### src/rtl/pipeline_halt_monitor.sv
// End-of-program detector beside the IF stage: freezes fetch on the halt sentinel,
// waits for the older instructions to drain, then raises end_program.
module pipeline_halt_monitor #(
  parameter logic [31:0] HALT_INSTR   = 32'hFFFF_FFFF,
  parameter int unsigned DRAIN_CYCLES = 4,
  parameter logic [31:0] MAX_CYCLES   = 32'd100000
) (
  input  logic        clk,
  input  logic        reset,
  input  logic [31:0] if_instr,
  input  logic        if_valid,
  input  logic        if_stall,
  input  logic        if_flush,
  input  logic        wb_valid,
  output logic        halt_fetch,
  output logic        end_program,
  output logic        timeout,
  output logic [31:0] cycle_count,
  output logic [31:0] instret_count
);

  typedef enum logic [1:0] {
    RUN   = 2'd0,
    DRAIN = 2'd1,
    DONE  = 2'd2
  } state_t;

  localparam logic [31:0] DRAIN_INIT = 32'(DRAIN_CYCLES);

  state_t      state_q, state_d;
  logic [31:0] drain_q, drain_d;
  logic [31:0] cycle_q, cycle_d;
  logic [31:0] instret_q, instret_d;
  logic        end_q, end_d;
  logic        timeout_q, timeout_d;

  logic detect;
  logic watchdog;

  // A stalled sentinel is not consumed; it is seen again once the stall clears.
  assign detect   = if_valid & ~if_flush & ~if_stall & (if_instr == HALT_INSTR);
  assign watchdog = (state_q != DONE) & (cycle_q == MAX_CYCLES - 32'd1);

  // NOTE: every variable gets a default before the case so no path leaves it unassigned (no latches).
  always_comb begin
    state_d   = state_q;
    drain_d   = drain_q;
    cycle_d   = cycle_q;
    instret_d = instret_q;
    end_d     = end_q;
    timeout_d = timeout_q;

    if (state_q != DONE) begin
      cycle_d = cycle_q + 32'd1;
      if (wb_valid) begin
        instret_d = instret_q + 32'd1;
      end
    end

    case (state_q)
      RUN: begin
        if (watchdog) begin
          state_d   = DONE;
          end_d     = 1'b1;
          timeout_d = 1'b1;
        end else if (detect) begin
          if (DRAIN_CYCLES == 0) begin
            state_d = DONE;
            end_d   = 1'b1;
          end else begin
            state_d = DRAIN;
            drain_d = DRAIN_INIT;
          end
        end
      end
      DRAIN: begin
        // A repeated sentinel here is the frozen PC refetching it; it is ignored.
        if (watchdog) begin
          state_d   = DONE;
          end_d     = 1'b1;
          timeout_d = 1'b1;
        end else if (!if_stall) begin
          drain_d = drain_q - 32'd1;
          if (drain_q == 32'd1) begin
            state_d = DONE;
            end_d   = 1'b1;
          end
        end
      end
      DONE: begin
      end
      default: begin
        state_d = RUN;
      end
    endcase
  end

  // NOTE: sequential state uses non-blocking assignments so all registers update together at the edge.
  always_ff @(posedge clk) begin
    if (reset) begin
      state_q   <= RUN;
      drain_q   <= '0;
      cycle_q   <= '0;
      instret_q <= '0;
      end_q     <= 1'b0;
      timeout_q <= 1'b0;
    end else begin
      state_q   <= state_d;
      drain_q   <= drain_d;
      cycle_q   <= cycle_d;
      instret_q <= instret_d;
      end_q     <= end_d;
      timeout_q <= timeout_d;
    end
  end

  // Combinational so the PC is held in the very cycle the sentinel is in IF.
  assign halt_fetch    = (state_q != RUN) | detect;
  assign end_program   = end_q;
  assign timeout       = timeout_q;
  assign cycle_count   = cycle_q;
  assign instret_count = instret_q;

endmodule

### config.mk
export PLATFORM = ihp-sg13g2
export DESIGN_NAME = pipeline_halt_monitor
export DESIGN_NICKNAME = d
export VERILOG_FILES = /design/src/rtl/pipeline_halt_monitor.sv
export SDC_FILE = /design/constraint.sdc
export NUM_CORES = 1
export LEC_CHECK = 0
export ABC_AREA = 1
export BUFFER_PORTS_ARGS = -buffer_cell sg13g2_buf_2
export CAP_MARGIN = 5
export CORE_AREA = 20 20 133 191
export DETAILED_ROUTE_END_ITERATION = 7
export DIE_AREA = 0 0 153 211
export PLACE_DENSITY = 0.78
export SLEW_MARGIN = 30
export SYNTH_ARGS = -nofsm -noshare
export SYNTH_HDL_FRONTEND = slang
export SYNTH_SLANG_ARGS = --single-unit
### constraint.sdc
create_clock -name clk -period 1.9 [get_ports clk]
set_clock_uncertainty 0.1 [all_clocks]
set_input_delay 0.38 -clock clk [delete_from_list [all_inputs] [get_ports clk]]
set_output_delay 0.38 -clock clk [all_outputs]
set_load 0.03 [all_outputs]
== Word-level counts from Yosys, hierarchy flattened ==
Index checks and enable logic that the tools add are counted.
Storage, ports and cells
  register bits after elaboration: 100
  input port bits: 38
Cells by class
  add/subtract/negate cells: 3
  eq/ne operators: 14
  multiplexer cells: 16
  bitwise operators: 8
  reductions and logical operators: 9
Operator list (number)
  2-to-1 mux 32 bit: 4
  adder 32 x 1 -> 32 bit (second input constant): 2
  one-hot mux 32 bit (2 select lines): 1
  == test 32 x 1 -> 1 bit (second input constant): 1
  == test 32 x 17 -> 1 bit (second input constant): 1
  == test 32 bit (second input constant): 1
  subtractor 32 x 1 -> 32 bit (second input constant): 1
  inequality test 2 bit (second input constant): 6
  2-to-1 mux 2 bit: 5
  inequality test 3 bit (second input constant): 3
  AND reduction 4 bit: 2
  one-hot mux 2 bit (3 select lines): 1
  AND reduction 5 bit: 1
  AND 1 bit: 4
  2-to-1 mux 1 bit: 4
  AND reduction 2 bit: 2
  nonzero test 2 bit: 2
  NOT 1 bit: 3
  == test 2 x 1 -> 1 bit (second input constant): 1
  == test 2 bit (second input constant): 1
  logical NOT 2 bit: 1
  one-hot mux 1 bit (2 select lines): 1
  OR reduction 2 bit: 1
  OR 1 bit: 1

== Longest topological paths before layout ==
  depth after elaboration: 7
  depth in mapped cells: 15
  gate-level depth less buffers: 15

== Worst setup path after synthesis ==
No wires, ideal clock.
  path type: register -> register
  from: reg cycle_q[3], in the netlist cycle_count[3]
  to: reg cycle_q[31], in the netlist cycle_count[31]
  data arrival time: 1.581 ns
  setup slack: 0.100 ns
  cell stages (with the launch flop): 11
  path buffers: 0
  clock period less this slack: 1.800 ns
  cells stage by stage: dfrbpq_1 -> nand3_1 -> nor3_2 -> nand4_1 -> nor3_2 -> nand4_1 -> nor3_2 -> nand2_2 -> nor2_2 -> nand3_1 -> nor2b_2
Between the ends
  longest elaborated chain between the ends: 1
Ends and longest elaborated chain
  from (decl): line 32  | logic [31:0] cycle_q, cycle_d;
  from (signal assigned): line 110  | cycle_q <= cycle_d;
  adder 32 x 1 -> 32 bit: line 54  | cycle_d = cycle_q + 32'd1;
Every way passes these cells.
A chain may end at the register's enable or synchronous reset.

== Final worst setup path ==
  from: reg state_q[0]
  to: reg cycle_q[31], in the netlist cycle_count[31]
Between the ends
  longest elaborated chain between the ends: 1
Ends and longest elaborated chain
  from (decl): line 30  | state_t state_q, state_d;
  from (signal assigned): line 108  | state_q <= state_d;
  inequality test 2 bit: line 53  | if (state_q != DONE) begin
Every way passes these cells.

==> results_dict.tcl <==
set metrics [dict create \
    outcome "complete, but fails checks" \
    failed_checks "fanout limit" \
    layout_common_cells "112 x buf_2, 100 x tiehi, 94 x dfrbpq_1, 84 x inv_1, 78 x nand2_1" \
    tns_ps 0 \
    finalNonFillerCells 920 \
    ys_warn_count 1 \
    crit_type "register to register" \
    min_from "drain_q[31]$_SDFFE_PP0P_" \
    die_h_um 211 \
    cp_max_fo 4 \
    critPathLaunch "state_q[0]$_SDFFE_PP0P_" \
    drive_gt1_share_pct 21.2 \
    hold_viol_final 0 \
    fin_crit_ps 1850 \
    relSlewSlack_pct 87.6 \
    clkTransAtPathRegs_ps 30 \
    firstDrtPassIters 4 \
    grt_antenna_before_repair 0 \
    whs_ps 192 \
    p_int_mw 5.25 \
    cp-end-kind "register" \
    rows 44 \
    clkLatencyLatePin_ps 300 \
    antenna_cells 0 \
    drc 0 \
    startpoint_type "register" \
    setup_viol 0 \
    p_comb_share_pct 28.6 \
    synthCells 620 \
    critPathTopFamily "simple AND/OR/NAND/NOR gates" \
    yosysUniqueCellTypes 27 \
    num_vias 5088 \
    grt.total_usage_pct 8.43 \
    worst_pin_slew_ps 310 \
    critPathBufInv 2 \
    grt_overflow 0 \
    worst_path_largest_cell_delay_ps 200 \
    die-area_sq_mm 0.0323 \
    portBuffers 104 \
    drv_fanout 1 \
    cp_slowest_cell "dfrbpq_2" \
    final_nets 948 \
    p_sw_mw 2.02 \
    seqPwrFrac_pct 45.1 \
    numCtsBuffers 17 \
    seq_area_frac_synth_pct 53.0 \
    required_ps 1990 \
    num_io_pins 105 \
    synthFlopType "dfrbpq_1" \
    synth_area_sq_mm 0.00925 \
    clock_sinks 100 \
    via_per_inst 5.53 \
    cap_violations 0 \
    syn_avg_cell_area_sq_um 14.9 \
    final_max_slew_viol_count 0 \
    grt_pass1_vias 4768 \
    clockBufferDepth 2 \
    grt_max_degree 17 \
    start_util_pct 49.3 \
    worstPathArrival_ps 1940 \
    fin_ws_ps 47.2 \
    powerDensity_mw_per_mm2 587 \
    crit_chain "inv_4 > nand2_2 > nand2_2 > nor3_2 > nand4_1 > nor3_2 > nand4_1 > buf_2 > nor3_2 > nand2_2 > nor2_2 > nand3_1 > nor2b_2" \
    p_leak_nw 465 \
    grt_pass1_wl_um 31300 \
    max_freq_ghz 0.540 \
    tap_cells 0 \
    root_buffer "buf_8" \
    placedCellCount 860 \
    core-area_sq_mm 0.0188 \
    area_growth_pct 34.0 \
    detailedPlace.worstSlack_ps 34.1 \
    ant_nets 0 \
    synth_seq_cells 100 \
    clockPowerShare_pct 26.3 \
    wire_per_inst_um 21.9 \
    cts_tree "done" \
    first_iter_violations 312 \
    layout_commonest_cell "buf_2" \
    globalplace.congestion 0.592 \
    ir_drop_v 0.00827 \
    rr_startpoint "state_q[0]$_SDFFE_PP0P_" \
    post-dp-hpwl_um 15900 \
    die_w_um 153 \
    hold_path_class "register to register" \
    cts.hold.buffers_added 0 \
    htree_levels 4 \
    swShare_pct 27.8 \
    rsz0062_at_grt "true" \
    drt-total-wl_um 20200 \
    finalCritPeriodShare_pct 97.5 \
]
[metrics by stage]
| step | util (%) | total power [mW] | instance area, sq um |
|---|---|---|---|
| after floorplan | - | 4.53 | 9970 |
| after global placement | 59.7 | 5.13 | 11200 |
| after detailed placement | 59.7 | 5.19 | 11200 |
| after CTS | 64.0 | 7.13 | 12000 |
| after global routing | 66.1 | 7.64 | 12400 |
| final | 66.1 | 7.27 | 12400 |
[final timing paths]
path / end / cells after the start / slack [ps]
worst max-delay path: cycle_count[31]$_SDFFE_PP0P_ / 13 / 50
worst max register to register: cycle_count[31]$_SDFFE_PP0P_ / 13 / 50
worst min-delay path: drain_q[31]$_SDFFE_PP0P_ / 1 / 190
worst min register to register: drain_q[31]$_SDFFE_PP0P_ / 1 / 190
[cells by family after synthesis]
logic type             count (synthesis)  synth area share, %
buffers and inverters                 93                 5.91
AND/OR/NAND/NOR                      352                 33.5
other                                  1               0.0785
AO/OA/AOI/OAI                         69                 6.77
flip-flops                           100                 53.0
XOR/XNOR                               5                0.785
[power groups by stage]
stage | clock [mW] | combinational, mW | sequential, mW
6_report | 1.91 | 2.08 | 3.28
5_1_grt | 2.02 | 2.32 | 3.30
4_1_cts | 1.94 | 1.92 | 3.27
3_5_place_dp | 0 | 1.89 | 3.30
3_3_place_gp | 0 | 1.84 | 3.29
2_1_floorplan | 0 | 1.23 | 3.30
[cell type report]
cell class / instances / area (sq um)
clock inverter: 12 / 65.3
fill: 958 / 6370
sequential: 100 / 4910
tie: 100 / 726
inverter: 79 / 450
multi-input combinational: 426 / 3910
timing repair buffer: 186 / 1580
clock buffer: 17 / 749
[flip-flops by register name, summed over array words and instances, names as in the netlist]
register and flops:
cycle_count 32, drain_q 32, end_program 1, instret_count 32, state_q 2, timeout 1
[routing by layer]
layer / wire, um / GRT usage [%] / up-vias / share of wire [%]
Metal1: - / - / 2623 / -
Metal5: 5 / 0 / - / 0.025
Metal3: 7670 / 11.5 / 182 / 38
Metal2: 11600 / 23.6 / 2281 / 58
Metal4: 898 / 0.127 / 2 / 4.5
[what timing repair did]
item                                    in CTS  in global routing
endpoints found under the setup margin       0                 41
gates resized for setup                      0                 35
setup buffers                                0                 31
[Yosys cell counts (2+ instances only)]
master / number / area, sq um
nand4_1: 21 / 229
nor2b_2: 5 / 63.5
nor3_1: 63 / 572
or2_1: 2 / 18.1
dfrbpq_1: 100 / 4900
xnor2_1: 5 / 72.6
nand2b_1: 6 / 54.4
nor4_1: 13 / 142
nand2_1: 83 / 602
o21ai_1: 16 / 145
nor2b_1: 13 / 118
nor2_2: 6 / 65.3
nor2_1: 79 / 573
nor3_2: 8 / 131
inv_4: 2 / 21.8
nand3b_1: 6 / 76.2
inv_1: 76 / 414
a21oi_1: 53 / 481
nand2_2: 10 / 109
and2_1: 6 / 54.4
nand3_1: 29 / 263
buf_1: 13 / 94.3
Power figures use the tool's default switching activity.
